File: config.mk
export PLATFORM = ihp-sg13g2
export DESIGN_NAME = axis_rr_packet_arbiter
export DESIGN_NICKNAME = d
export VERILOG_FILES = /design/src/rtl/axis_rr_packet_arbiter.sv
export SDC_FILE = /design/constraint.sdc
export NUM_CORES = 1
export LEC_CHECK = 0
export BUFFER_PORTS_ARGS = -buffer_cell sg13g2_buf_2
export CORE_ASPECT_RATIO = 2
export CORE_MARGIN = 22
export CORE_UTILIZATION = 50
export DETAILED_ROUTE_END_ITERATION = 12
export PLACE_DENSITY = 0.88
export SETUP_SLACK_MARGIN = 0.4
export SLEW_MARGIN = 10
export SYNTH_ARGS = -nofsm -noshare
export SYNTH_HDL_FRONTEND = slang
export SYNTH_SLANG_ARGS = --single-unit
File: constraint.sdc
create_clock -name clk -period 1.56 [get_ports clk]
set_clock_uncertainty 0.05 [all_clocks]
set_input_delay 0.234 -clock clk [delete_from_list [all_inputs] [get_ports clk]]
set_output_delay 0.234 -clock clk [all_outputs]
set_load 0.02 [all_outputs]
File: src/rtl/axis_rr_packet_arbiter.sv
// Packet-level round-robin arbiter: NUM_IN AXI-Stream inputs share one registered output.
// Optional per-input completed-packet counters are enabled with `define AXIS_ARB_PKT_CNT_EN.
module axis_rr_packet_arbiter #(
  parameter int DW     = 32,
  parameter int NUM_IN = 4
) (
  input  logic                   clk,
  input  logic                   reset,
  input  logic [NUM_IN*DW-1:0]   s_axis_data,
  input  logic [NUM_IN-1:0]      s_axis_valid,
  input  logic [NUM_IN-1:0]      s_axis_last,
  output logic [NUM_IN-1:0]      s_axis_ready,
  output logic [DW-1:0]          m_axis_data,
  output logic                   m_axis_valid,
  output logic                   m_axis_last,
  output logic [$clog2(NUM_IN)-1:0] m_axis_id,
  input  logic                   m_axis_ready
`ifdef AXIS_ARB_PKT_CNT_EN
  ,
  output logic [NUM_IN*16-1:0]   pkt_cnt
`endif
);

  localparam int IDW = $clog2(NUM_IN);

  typedef enum logic {
    IDLE,
    BUSY
  } state_e;

  state_e         state_q;
  logic [IDW-1:0] rrPtr_q;
  logic [IDW-1:0] gnt_q;
  logic [DW-1:0]  outData_q;
  logic           outValid_q;
  logic           outLast_q;
  logic [IDW-1:0] outId_q;

  logic [DW-1:0]  inData [NUM_IN];
  logic [IDW-1:0] gnt_d;
  logic [IDW-1:0] rrPtr_d;
  logic [IDW:0]   candSum;
  logic [IDW-1:0] cand;
  logic           found;
  logic           slotFree;
  logic           accept;
  logic           acceptLast;

  for (genvar i = 0; i < NUM_IN; i++) begin : g_unpack
    assign inData[i] = s_axis_data[i*DW +: DW];
  end

  // First requester at or after the round-robin pointer, wrapping modulo NUM_IN.
  always_comb begin
    gnt_d   = rrPtr_q;
    found   = 1'b0;
    candSum = '0;
    cand    = '0;
    for (int k = 0; k < NUM_IN; k++) begin
      candSum = {1'b0, rrPtr_q} + (IDW+1)'(k);
      if (candSum >= (IDW+1)'(NUM_IN)) begin
        candSum = candSum - (IDW+1)'(NUM_IN);
      end
      cand = candSum[IDW-1:0];
      if (!found && s_axis_valid[cand]) begin
        found = 1'b1;
        gnt_d = cand;
      end
    end
  end

  assign slotFree   = m_axis_ready | ~outValid_q;
  assign accept     = (state_q == BUSY) && s_axis_valid[gnt_q] && slotFree;
  assign acceptLast = accept && s_axis_last[gnt_q];
  assign rrPtr_d    = (gnt_q == IDW'(NUM_IN - 1)) ? '0 : gnt_q + 1'b1;

  always_comb begin
    s_axis_ready = '0;
    if (state_q == BUSY) begin
      s_axis_ready[gnt_q] = slotFree;
    end
  end

  // Arbitration FSM and output register; a load in the same cycle as a drain keeps valid high.
  always_ff @(posedge clk) begin
    if (reset) begin
      state_q    <= IDLE;
      rrPtr_q    <= '0;
      gnt_q      <= '0;
      outData_q  <= '0;
      outValid_q <= 1'b0;
      outLast_q  <= 1'b0;
      outId_q    <= '0;
    end else begin
      case (state_q)
        IDLE: begin
          if (|s_axis_valid) begin
            gnt_q   <= gnt_d;
            state_q <= BUSY;
          end
        end
        BUSY: begin
          if (acceptLast) begin
            state_q <= IDLE;
            rrPtr_q <= rrPtr_d;
          end
        end
        default: state_q <= IDLE;
      endcase

      if (accept) begin
        outData_q  <= inData[gnt_q];
        outLast_q  <= s_axis_last[gnt_q];
        outId_q    <= gnt_q;
        outValid_q <= 1'b1;
      end else if (outValid_q && m_axis_ready) begin
        outValid_q <= 1'b0;
      end
    end
  end

  assign m_axis_data  = outData_q;
  assign m_axis_valid = outValid_q;
  assign m_axis_last  = outLast_q;
  assign m_axis_id    = outId_q;

`ifdef AXIS_ARB_PKT_CNT_EN
  logic [15:0] pktCnt_q [NUM_IN];

  // Counts packets whose last beat was accepted; wraps naturally at 16 bits.
  always_ff @(posedge clk) begin
    if (reset) begin
      for (int i = 0; i < NUM_IN; i++) begin
        pktCnt_q[i] <= '0;
      end
    end else if (acceptLast) begin
      pktCnt_q[gnt_q] <= pktCnt_q[gnt_q] + 16'd1;
    end
  end

  for (genvar i = 0; i < NUM_IN; i++) begin : g_cnt
    assign pkt_cnt[i*16 +: 16] = pktCnt_q[i];
  end
`endif

endmodule

* After elaboration in Yosys (flattened, before gate mapping)
Index checks and enable logic that the tools add are counted.
Operators by class: div/mod/pow operators 0, shifts and indexed selects 0, muxes and demuxes 35, bitwise logic cells 5, add/subtract/negate cells 8, $mul 0, reductions and logical operators 15, equal/unequal tests 1, $lt $le $gt $ge 11
Operators by type and width (number):
- binary-select mux 32 bit (select 2 bit) | 1
- two-way mux 32 bit | 2
- two-way mux 2 bit | 9
- less-than comparator 2 x 3 -> 1 bit (second input constant) | 5
- two-way mux 1 bit | 14
- binary-select mux 1 bit (select 2 bit) | 6
- greater-or-equal comparator 3 bit (second input constant) | 4
- logical AND 1 bit | 8
- subtractor 2 x 1 -> 2 bit (second input constant) | 4
- adder 2 x 2 -> 3 bit (second input constant) | 2
- bitwise AND 4 bit | 1
- two-way mux 4 bit | 1
- AND reduction 2 bit | 2
- OR reduction 4 bit | 1
- adder 2 x 1 -> 3 bit (second input constant) | 1
- greater-or-equal comparator 2 x 3 -> 1 bit (second input constant) | 1
- logical NOT 1 bit | 3
- NOT 2 -> 3 bit | 1
- adder 2 x 1 -> 2 bit (second input constant) | 1
- demux 1 bit (select 2 bit) | 1
- equality test 2 bit (second input constant) | 1
- greater-or-equal comparator 2 x 1 -> 1 bit (second input constant) | 1
- NOT 1 bit | 2
- one-hot mux 1 bit (2 select lines) | 1
- 2 further kinds | 2
Storage, ports and cells: output and inout bits 40, flip-flop bits (word level) 41, bits in latches 0, memories 0, memory bits (writable) 0, ROM bits 0

* Depth between registers and ports, before layout
Gate-level depths: netlist (run 1).
word-level depth 14, gate-level depth with buffers 7, mapped depth without buffers 4

* Worst setup path before layout (run 1)
No wires, ideal clock.
path type register to output, from register gnt_q[0], to output port s_axis_ready[1], stages on the path, launching flop included 6, data required time 1.276 ns, arrival time 0.861 ns, setup slack 0.415 ns, cells stage by stage dfrbpq_1 buf_8 buf_4 buf_1 nand3_1 nor2_1
On the way: longest elaborated chain between the ends 6
RTL lines:
- start: declaration | line 33 | logic [IDW-1:0] gnt_q;
- start signal: assignment | line 98 | gnt_q <= gnt_d;
- less-than comparator 2 x 3 -> 1 bit (not written as such) / greater-or-equal comparator 2 x 1 -> 1 bit (equally long branches) | line 80 | s_axis_ready[gnt_q] = slotFree;
- logical AND 1 bit (not written as such) | line 80
- two-way mux 1 bit (not written as such) | line 80
- demux 1 bit (select 2 bit) (*) | line 80
- bitwise AND 4 bit (no line) (*)
- two-way mux 4 bit (*) | line 79 | if (state_q == BUSY) begin
- end: declaration | line 12 | output logic [NUM_IN-1:0] s_axis_ready,
Every way passes the cells marked *; elsewhere a longest branch is shown, timed or not.

* Worst setup path in the final report (run 1)
from register gnt_q[0], to register outData_q[31], in the netlist m_axis_data[31]
On the way: longest elaborated chain between the ends 4
RTL lines:
- NOT 2 -> 3 bit (not written as such) / binary-select mux 1 bit (select 2 bit) (equally long branches) | line 112, 73
- binary-select mux 32 bit (select 2 bit) / two-way mux 1 bit (equally long branches) | line 112, 73
- two-way mux 32 bit (not written as such) / logical AND 1 bit (equally long branches) (2 in series) | line 112, 73
- end signal: assignment | line 112 | outData_q <= inData[gnt_q];
- end: declaration | line 34 | logic [DW-1:0] outData_q;
Several ways; a longest one is shown, not always the timed one. The select of a mux whose other input is x is not followed. A chain may end at the register's enable or synchronous reset.

==> flow_metrics.tcl, run 1 <==
set metrics [dict create \
    timing.hold.worst_path_depth 2 \
    worst_r2r_path_depth 7 \
    final_hold_viol_count 0 \
    worst-r2r-setup-slack_ps 400 \
    cts-buffers-inserted 9 \
    number_of_distinct_standard_cells_referenced_by_the_synthesized_netlist 27 \
    worstHoldStart "reset" \
    cp_max_fo 7 \
    grt_first_pass_wirelength_um 21900 \
    setup_repair_after_global_routing_missed_its_margin "yes" \
    final.min_clock_period_ps 1160 \
    synth_top_cell_by_area "sg13g2_dfrbpq_1" \
    routed-via-count 2981 \
    placementRows 36 \
    flow.area_growth_from_synthesis_pct 50.1 \
    synth.cell_area_sq_um 4900 \
    cts_tree "done" \
    finalNonFillerCells 516 \
    status "complete, no violations" \
    sort_of_element_at_the_end_of_the_critical_path "register" \
    diodes 0 \
    globalplace.congestion 0.619 \
    cts.path.max_buffers 2 \
    total_number_of_yosys_warnings 1 \
    wl_um 16300 \
    r2r-start "gnt_q[0]" \
    slew-limit-headroom 0.868 \
    io_pins 179 \
    htree_num_levels 3 \
    startpoint "gnt_q[0]" \
    drt-pass1-iter-count 4 \
    wl_per_cell_um 31.5 \
    stage_delay_of_the_slowest_cell_on_the_critical_path_ps 250 \
    worst_path_max_delay_cell "sg13g2_mux4_1" \
    synth.ff_latch_count 41 \
    die_area_sq_um 21000 \
    drv_slew 0 \
    placed_cells 484 \
    vdd_drop_max_mv 4.44 \
    synth.avg_cell_area_sq_um 19.3 \
    worstSetupStartpointType "register" \
    final_core_util 0.777 \
    cts.sink_count 41 \
    most_common_cell_on_crit_path "sg13g2_buf_8" \
    layout.cells.most_common "sg13g2_buf_2" \
    overflow_after_grt 0 \
    drv_cap 0 \
    floorplan.tapcells 0 \
    detailed_place_hpwl_um 13400 \
    post-layout-total-power_mw 2.68 \
    power_density_nw_per_um2 364 \
    drv_fanout 0 \
    max_freq_mhz 860 \
    drcViolationCount 0 \
    gr-usage-all-layers 0.103 \
    final_net_count 650 \
    share_of_the_yosys_chip_area_belonging_to_registers 0.410 \
    layout_worst_path_cycle_share 0.745 \
    die_x_um 114 \
    clock-root-buffer "sg13g2_buf_4" \
    hp-class "input port to register" \
    setup_viol 0 \
    post-synth-top-area-fraction 0.410 \
    crit_arrival_ps 1220 \
    leakage_nw 191 \
    netlist_instances 254 \
    number_of_global_route_vias_before_repair 2829 \
    tightest_slew_ps 331 \
    worst_endpoint_required_time_ps 1620 \
    cp_cell_sequence "mux4_1, nand3_1, buf_8, buf_8, buf_8, nand2_1, a21oi_1" \
    critical_register_to_register_path_endpoint "m_axis_data[31]" \
    clock_latency_ps 230 \
    fin_worst_hold_slack_ps 141 \
    critPathKind "register to register" \
    die_h_um 184 \
    cts.reportedPaths.clkPinSlew_ps 40 \
    post_cts_hold_buffer_count 0 \
    dr.first_iter.drc_count 230 \
    io_buffer_count 178 \
    most-common-layout-cells "sg13g2_buf_2 (187), sg13g2_nand2_1 (66), sg13g2_tiehi (41), sg13g2_a21oi_1 (39), sg13g2_dfrbpq_1 (38)" \
    share_of_cells_above_drive_strength_1 0.438 \
    setup_total_negative_slack_ps 0 \
    detail_route.vias_per_cell 5.78 \
    floorplan.core_area_sq_um 9470 \
    grt_antenna_before_repair 0 \
    grt_max_degree 9 \
    floorplan.initialDensity 0.518 \
    count_of_nets_left_with_antenna_violations_after_detail_routing 0 \
    holdPathEnd "gnt_q[1]" \
    synth.top_cells.by_area "sg13g2_dfrbpq_1 (41%), sg13g2_mux4_1 (26%), sg13g2_nand2_1 (10%)" \
]
[critical path, delay by kind of cell (launching register included)]
family	cells	cell delay [ps]
AOI/OAI and AO/OA	1	70
buffers and inverters	3	280
DFF	1	200
muxes	1	250
and+or+nand+nor	2	200
[per-layer routing]
| metal | part of all wire | GRT usage | up-vias | wire, um |
|---|---|---|---|---|
| Metal1 | - | - | 1468 | - |
| Metal2 | 0.57 | 0.310 | 1353 | 9340 |
| Metal3 | 0.34 | 0.123 | 157 | 5480 |
| Metal4 | 0.088 | 0.00252 | 3 | 1430 |
| Metal5 | 0.0018 | 0 | - | 29 |
[layout make-up]
| class | count | area (sq um) |
|---|---|---|
| multi-input combinational | 184 | 2610 |
| sequential | 41 | 2010 |
| fill | 394 | 2110 |
| inverter | 4 | 21.8 |
| clock buffer | 9 | 131 |
| timing repair buffer | 230 | 2250 |
| tie | 41 | 298 |
| clock inverter | 7 | 38.1 |
[what timing repair did]
item / in CTS / in global routing
pin swaps: 2 / 1
setup buffers: 10 / 6
gates resized for setup: 23 / 30
endpoints found under the setup margin: 41 / 39
[where the power goes]
part | switching, mW | internal (mW) | total [mW]
combinational | 0.286 | 0.372 | 0.659
sequential | 0.0292 | 1.51 | 1.54
clock | 0.250 | 0.225 | 0.476
total | 0.566 | 2.11 | 2.68
[state kept, by name (all words and copies together), names as in the netlist]
signal        cells
m_axis_data      32
m_axis_valid      1
gnt_q             2
m_axis_last       1
m_axis_id         2
state_q           1
rrPtr_q           2
[cells by family (layout without fill, tap and decap cells)]
kind of cell	after synthesis	in the layout	share of synthesized area
flops	41	41	0.410
buf+inv	28	250	0.0648
compound gates	50	50	0.0955
mux	35	35	0.268
xor+xnor	1	1	0.00296
simple gates	98	98	0.158
other cells	1	41	0.00148
[stage by stage]
stage | worst slack, ps | cell area, sq um
2_1_floorplan | 415 | 5190
3_3_place_gp | 209 | 6780
3_5_place_dp | 199 | 6780
4_1_cts | 394 | 7100
5_1_grt | 350 | 7360
6_report | 397 | 7360
[Yosys cell counts]
cell type         n
sg13g2_a21oi_1   42
sg13g2_nor3_1     4
sg13g2_nand2b_1   6
sg13g2_a21o_1     1
sg13g2_buf_8      4
sg13g2_nor4_1     1
sg13g2_or2_1      1
sg13g2_a221oi_1   2
sg13g2_mux4_1    34
sg13g2_o21ai_1    5
sg13g2_and3_1     2
sg13g2_nor2_1     7
sg13g2_nand3_1    2
sg13g2_inv_1      4
sg13g2_buf_1     10
sg13g2_buf_4      7
sg13g2_dfrbpq_1  41
sg13g2_mux2_1     1
sg13g2_buf_2      3
sg13g2_tiehi      1
sg13g2_xor2_1     1
sg13g2_nor3_2     1
sg13g2_and2_1     1
sg13g2_nor2b_1    1
sg13g2_nand4_1    1
sg13g2_nand2_1   70
sg13g2_or4_1      1
[how the worst max path moves through the flow]
stage / endpoint / slack (ps) / cells past startpoint
after global placement: m_axis_data[1] / 210 / 6
after global routing: s_axis_ready[3] / 350 / 4
after CTS: s_axis_ready[3] / 390 / 4
after detailed placement: m_axis_data[26] / 200 / 6
after floorplan: s_axis_ready[1] / 420 / 5
final: m_axis_data[31] / 400 / 7
No activity file was read; power rests on OpenSTA's default activity.
==> run 2, diff against run 1 <==
--- a/config.mk
+++ b/config.mk
@@ -5,12 +5,13 @@
 export SDC_FILE = /design/constraint.sdc
 export NUM_CORES = 1
 export LEC_CHECK = 0
+export ABC_AREA = 1
 export BUFFER_PORTS_ARGS = -buffer_cell sg13g2_buf_2
 export CORE_ASPECT_RATIO = 2
 export CORE_MARGIN = 22
-export CORE_UTILIZATION = 50
+export CORE_UTILIZATION = 45
 export DETAILED_ROUTE_END_ITERATION = 12
-export PLACE_DENSITY = 0.88
+export PLACE_DENSITY = 0.82
 export SETUP_SLACK_MARGIN = 0.4
 export SLEW_MARGIN = 10
 export SYNTH_ARGS = -nofsm -noshare
==> constraint.sdc (replaced) <==
create_clock -name clk -period 1.1 [get_ports clk]
set_clock_uncertainty 0.05 [all_clocks]
set_input_delay 0.165 -clock clk [delete_from_list [all_inputs] [get_ports clk]]
set_output_delay 0.165 -clock clk [all_outputs]
set_load 0.02 [all_outputs]
==> run 2 against run 1 <==
The run now ends with negative setup slack unresolved. Sequential power rose by 51%. Sequential share of layout area decreased by 2.5 points. Flip-flop and latch count stayed put. Design area grew 13%. Area after synthesis shrank 6.6%. Combinational power rose to 2.6 times the previous value. Total power grew 91%. Via count increased by 21%. Routed wire length increased by 12%.
==> flow_metrics.tcl, run 2 <==
set metrics [dict create \
    placed_cells 565 \
    power_density_nw_per_um2 613 \
    htree_num_levels 3 \
    post_cts_hold_buffer_count 0 \
    placementRows 37 \
    grt_max_degree 9 \
    synth_top_cell_by_area "sg13g2_dfrbpq_1" \
    finalNonFillerCells 603 \
    worstHoldStart "reset" \
    floorplan.tapcells 0 \
    count_of_nets_left_with_antenna_violations_after_detail_routing 0 \
    largest_reg_flops 32 \
    violated_checks "negative setup slack" \
    dr.first_iter.drc_count 350 \
    cts_tree "done" \
    sort_of_element_at_the_end_of_the_critical_path "register" \
    drv_fanout 0 \
    overflow_after_grt 0 \
    netlist_instances 320 \
    timing.hold.worst_path_depth 2 \
    cp_num_buf_inv 4 \
    final_core_util 0.839 \
    routed-via-count 3610 \
    stage_delay_of_the_slowest_cell_on_the_critical_path_ps 220 \
    worst_r2r_path_depth 9 \
    gr-usage-all-layers 0.106 \
    preCtsSetupSlack_ps -222 \
    die_area_sq_um 21500 \
    post-synth-top-area-fraction 0.439 \
    cts.sink_count 41 \
    synth.ff_latch_count 41 \
    status "complete, but fails checks" \
    globalplace.congestion 0.628 \
    total_number_of_yosys_warnings 1 \
    detail_route.vias_per_cell 5.99 \
    flow.area_growth_from_synthesis_pct 82.1 \
    final.min_clock_period_ps 1250 \
    max_freq_mhz 802 \
    critical_path.top_delay_family "buffers and inverters" \
    diodes 0 \
    synth.top_cells.by_area "sg13g2_dfrbpq_1 (44%), sg13g2_a22oi_1 (16%), sg13g2_a21oi_1 (12%)" \
    setup_repair_after_global_routing_missed_its_margin "yes" \
    number_of_global_route_vias_before_repair 3263 \
    die_h_um 187 \
    grt_first_pass_wirelength_um 24400 \
    clock-root-buffer "sg13g2_buf_8" \
    layout.cells.most_common "sg13g2_buf_2" \
    io_pins 179 \
    slew-limit-headroom 0.934 \
    floorplan.core_area_sq_um 9940 \
    most_common_cell_on_crit_path "sg13g2_a21oi_1" \
    worst-r2r-setup-slack_ps -150 \
    final_net_count 737 \
    worst_path_max_delay_cell "sg13g2_dfrbpq_2" \
    fin_worst_hold_slack_ps 161 \
    wl_per_cell_um 30.2 \
    yosys.cell_count.top_type "sg13g2_a22oi_1" \
    wl_um 18200 \
    hp-class "input port to register" \
    cp_cell_sequence "nand2_1, inv_2, buf_1, buf_4, buf_8, a22oi_1, a21oi_1, a21oi_1, nor2_1" \
    final_hold_viol_count 0 \
    cp_max_fo 8 \
    crit_arrival_ps 1250 \
    setup_viol 36 \
    share_of_the_yosys_chip_area_belonging_to_registers 0.439 \
    post-layout-total-power_mw 5.12 \
    layout_worst_path_cycle_share 1.13 \
    worstSetupStartpointType "register" \
    r2r-start "gnt_q[0]" \
    io_buffer_count 178 \
    grt_antenna_before_repair 0 \
    drv_cap 0 \
    cts-buffers-inserted 9 \
    drcViolationCount 0 \
    drv_slew 0 \
    clock_latency_ps 180 \
    die_x_um 115 \
    tightest_slew_ps 165 \
    drt-pass1-iter-count 4 \
    final_critical_path_setup_slack_ps -146 \
    vdd_drop_max_mv 16.8 \
    synth.cell_area_sq_um 4580 \
    synth.avg_cell_area_sq_um 14.3 \
    cts.path.max_buffers 2 \
    worst_endpoint_required_time_ps 1100 \
    synth_top_cells_by_count "sg13g2_a22oi_1 (68), sg13g2_a21oi_1 (63), sg13g2_dfrbpq_1 (41)" \
    holdPathEnd "m_axis_data[26]" \
    leakage_nw 197 \
    floorplan.initialDensity 0.461 \
    share_of_cells_above_drive_strength_1 0.519 \
    cts.reportedPaths.clkPinSlew_ps 30 \
    critical_register_to_register_path_endpoint "m_axis_data[8]" \
    most-common-layout-cells "sg13g2_buf_2 (155), sg13g2_a22oi_1 (68), sg13g2_buf_8 (68), sg13g2_a21oi_1 (54), sg13g2_tiehi (41)" \
    postSynth.topFlopCell "sg13g2_dfrbpq_1" \
    detailed_place_hpwl_um 13600 \
    critPathKind "register to register" \
    number_of_distinct_standard_cells_referenced_by_the_synthesized_netlist 23 \
]
## run 2: changes by cell type after synthesis, moves of 4 or more
cell | previous run | this run
sg13g2_a22oi_1 | 0 | 68
sg13g2_a21oi_2 | 0 | 11
sg13g2_nand2b_1 | 6 | 1
sg13g2_nor2_1 | 7 | 40
sg13g2_a21oi_1 | 42 | 63
sg13g2_nand3_1 | 2 | 6
sg13g2_mux4_1 | 34 | 0
sg13g2_nand2_1 | 70 | 34
sg13g2_inv_1 | 4 | 10
sg13g2_buf_1 | 10 | 16
## run 2: layout make-up
class | instances | area, sq um
Sequential cell | 41 | 2070
Fill cell | 379 | 1590
Clock inverter | 7 | 38.1
Tie cell | 41 | 298
Inverter | 13 | 96.2
Timing Repair Buffer | 252 | 3260
Clock buffer | 9 | 212
Multi-Input combinational cell | 240 | 2360
## run 2: timing repair
item                                    4_1_cts  5_1_grt
setup buffers                                17        5
gates resized for setup                      53       80
endpoints found under the setup margin       50       76
pin swaps                                     5       10
cloned                                        0        0
## run 2: worst max path at each step
stage	start	end	slack, ps	cells after the start
floorplan	gnt_q[0]	m_axis_data[20]	-20	10
global placement	gnt_q[1]	m_axis_data[5]	1	8
detailed placement	gnt_q[1]	m_axis_data[13]	-220	11
CTS	gnt_q[1]	m_axis_data[15]	-60	11
global route	gnt_q[0]	m_axis_data[8]	-200	9
finish	gnt_q[0]	m_axis_data[8]	-150	9
## run 2: cells by family (layout without fill, tap and decap cells)
logic type	count (synthesis)	in the layout	share of synthesized area
compound gates	147	147	0.331
simple gates	90	90	0.151
flops	41	41	0.439
buf+inv	38	281	0.0678
xor+xnor	3	3	0.00951
other cells	1	41	0.00159
## run 2: layer usage
metal   share of wire  track usage  wire length [um]  up-vias
Metal4          0.089       0.0114              1620        0
Metal5              0            0                 0        -
Metal1              -            -                 -     1716
Metal3           0.35        0.128              6340      230
Metal2           0.56        0.318             10300     1664
## run 2: report_power, final
part	switching, mW	total [mW]	internal [mW]
Clock	0.437	1.06	0.620
Sequential	0.0850	2.32	2.24
Combinational	0.798	1.73	0.936
## run 2: per-stage QoR
step | area (sq um) | setup TNS, ps
finish | 8340 | -2820
CTS | 7710 | -821
global placement | 6930 | 0
floorplan | 4950 | -427
global route | 8340 | -5100
detailed placement | 6940 | -1790
==> run 3, diff against run 2 <==
--- a/config.mk
+++ b/config.mk
@@ -11,7 +11,7 @@
 export CORE_MARGIN = 22
 export CORE_UTILIZATION = 45
 export DETAILED_ROUTE_END_ITERATION = 12
-export PLACE_DENSITY = 0.82
+export PLACE_DENSITY = 0.81
 export SETUP_SLACK_MARGIN = 0.4
 export SLEW_MARGIN = 10
 export SYNTH_ARGS = -nofsm -noshare
==> run 3 against run 2 <==
The flow still finishes with violations (negative setup slack). Via count is 15% higher. Setup slack worse by 150 ps. Maximum frequency is 11% lower. Utilization is 4.9 points higher. Cell count is 4.8% higher. Largest power group unchanged.
==> flow_metrics.tcl, run 3 (same netlist as run 2, synthesis figures left out) <==
set metrics [dict create \
    clock-root-buffer "sg13g2_buf_8" \
    grt_use_metal4 0.0165 \
    num-fill-cells 291 \
    cts.sink_count 41 \
    wl_um 22200 \
    htree_num_levels 3 \
    placementRows 37 \
    final.min_clock_period_ps 1400 \
    status "complete, but fails checks" \
    setup_repair_after_global_routing_missed_its_margin "yes" \
    grt_max_degree 9 \
    gr-usage-all-layers 0.113 \
    drv_fanout 0 \
    vdd_drop_max_mv 8.87 \
    wl_per_cell_um 35.1 \
    drcViolationCount 0 \
    power_density_nw_per_um2 616 \
    die_area_sq_um 21500 \
    detailed_place_hpwl_um 13800 \
    finish.instance_area_sq_um 8830 \
    final_critical_path_setup_slack_ps -298 \
    tightest_slew_ps 230 \
    drv_slew 0 \
    globalplace.congestion 0.624 \
    worstHoldStart "reset" \
    gr-usage-metal3 0.137 \
    final_hold_viol_count 0 \
    clock_latency_ps 180 \
    post_cts_hold_buffer_count 0 \
    setup_viol 44 \
    io_buffer_count 178 \
    max_freq_mhz 715 \
    power.internal_mw 3.92 \
    cts.reportedPaths.clkPinSlew_ps 30 \
    die_h_um 187 \
    stage_delay_of_the_slowest_cell_on_the_critical_path_ps 220 \
    floorplan.core_area_sq_um 9940 \
    routed-via-count 4159 \
    most_common_cell_on_crit_path "sg13g2_buf_1" \
    count_of_nets_left_with_antenna_violations_after_detail_routing 0 \
    cts_tree "done" \
    floorplan.initialDensity 0.461 \
    worstSetupStartpointType "register" \
    busiest_layer "Metal2" \
    use_metal2 0.331 \
    overflow_after_grt 0 \
    final_net_count 766 \
    critPathKind "register to register" \
    number_of_global_route_vias_before_repair 3566 \
    largest_reg_flops 32 \
    grt_antenna_before_repair 0 \
    sort_of_element_at_the_end_of_the_critical_path "register" \
    detail_route.vias_per_cell 6.58 \
    flow.area_growth_from_synthesis_pct 92.8 \
    cp_max_fo 5 \
    timing.hold.worst_path_depth 2 \
    io_pins 179 \
    crit_arrival_ps 1390 \
    die_x_um 115 \
    diodes 0 \
    preCtsSetupSlack_ps -76.9 \
    most-common-layout-cells "sg13g2_buf_2 (159), sg13g2_a22oi_1 (68), sg13g2_buf_8 (67), sg13g2_buf_1 (52), sg13g2_tiehi (41)" \
    net-switching-power_mw 1.52 \
    worst_path_max_delay_cell "sg13g2_dfrbpq_2" \
    comb_power_share 0.370 \
    hp-class "input port to register" \
    leakage_nw 184 \
    placed_area_sq_um 6990 \
    violated_checks "negative setup slack" \
    r2r-start "gnt_q[1]" \
    layout.cells.most_common "sg13g2_buf_2" \
    p_clk_frac 0.200 \
    startpoint "gnt_q[1]" \
    worst_r2r_path_depth 12 \
    dr.first_iter.drc_count 506 \
    share_of_cells_above_drive_strength_1 0.551 \
    slew-limit-headroom 0.908 \
    layout_worst_path_cycle_share 1.27 \
    cts-buffers-inserted 9 \
    drt-pass1-iter-count 4 \
    drv_cap 0 \
    floorplan.tapcells 0 \
    seq_power_share 0.430 \
    grt_first_pass_wirelength_um 25800 \
    worst_endpoint_required_time_ps 1090 \
    cp_cell_sequence "buf_1, nor2_2, buf_2, buf_8, buf_1, a22oi_1, nand2_1, nand2_2, buf_1, buf_2, nand2_2, a21oi_1" \
    switching_share 0.279 \
    cts.path.max_buffers 2 \
]
[run 3: changes by cell type in the layout (fill, tap and decap cells not counted), moves of 3 or more]
| cell | before | now |
|---|---|---|
| sg13g2_buf_1 | 29 | 52 |
| sg13g2_buf_2 | 155 | 159 |
| sg13g2_nor2_2 | 6 | 13 |
| sg13g2_a21oi_2 | 20 | 37 |
| sg13g2_a21oi_1 | 54 | 37 |
| sg13g2_nand2_1 | 26 | 23 |
| sg13g2_buf_16 | 4 | 8 |
| sg13g2_nand2_2 | 9 | 12 |
| sg13g2_nor2_1 | 36 | 29 |
[run 3: path summary, 6_finish.rpt]
path | slack (ps) | to
worst min register to register | 270 | m_axis_data[4]
worst max-delay path | -300 | state_q
worst max register to register | -300 | state_q
worst min-delay path | 150 | m_axis_last
[run 3: routing by layer]
layer / part of all wire / wire [um] / vias to the layer above
Metal2: 0.53 / 11700 / 1948
Metal5: 0 / 0 / -
Metal3: 0.32 / 7180 / 432
Metal1: - / - / 1779
Metal4: 0.15 / 3360 / 0
[run 3: through the flow]
step           hold slack (ps)  utilization  setup TNS (ps)  power [mW]  std cells
2_1_floorplan              249            -            -427        2.95        360
3_3_place_gp               241        0.703            -374        3.52        572
3_5_place_dp               245        0.703           -1380        3.56        572
4_1_cts                    129        0.793            -931        4.89        614
5_1_grt                    141        0.889           -8840        5.62        632
6_report                   147        0.889           -6320        5.44        632
[run 3: worst max-delay path: cells and delay by family (launching register included)]
family / cells / cell delay [ps]
buf+inv: 6 / 530
flops: 1 / 220
compound gates: 2 / 170
simple gates: 4 / 300
[run 3: timing repair]
action | 4_1_cts | 5_1_grt
pin swaps | 6 | 16
endpoints found under the setup margin | 55 | 77
setup buffers | 26 | 18
gates cloned | 0 | 0
gates resized for setup | 55 | 121
[run 3: power groups by stage]
| stage | sequential, mW | clock [mW] | combinational [mW] |
|---|---|---|---|
| finish | 2.34 | 1.09 | 2.01 |
| floorplan | 2.34 | 0 | 0.607 |
| global route | 2.35 | 1.15 | 2.11 |
| detailed placement | 2.29 | 0 | 1.27 |
| CTS | 2.29 | 1.04 | 1.56 |
| global placement | 2.28 | 0 | 1.24 |
[run 3: area by class of cell]
class | instances | area [sq um] | area share
Tie cell | 41 | 298 | 0.0337
Timing Repair Buffer | 281 | 3610 | 0.409
Clock inverter | 7 | 38.1 | 0.00432
Sequential cell | 41 | 2080 | 0.235
Clock buffer | 9 | 212 | 0.0240
Inverter | 13 | 109 | 0.0123
Multi-Input combinational cell | 240 | 2490 | 0.282
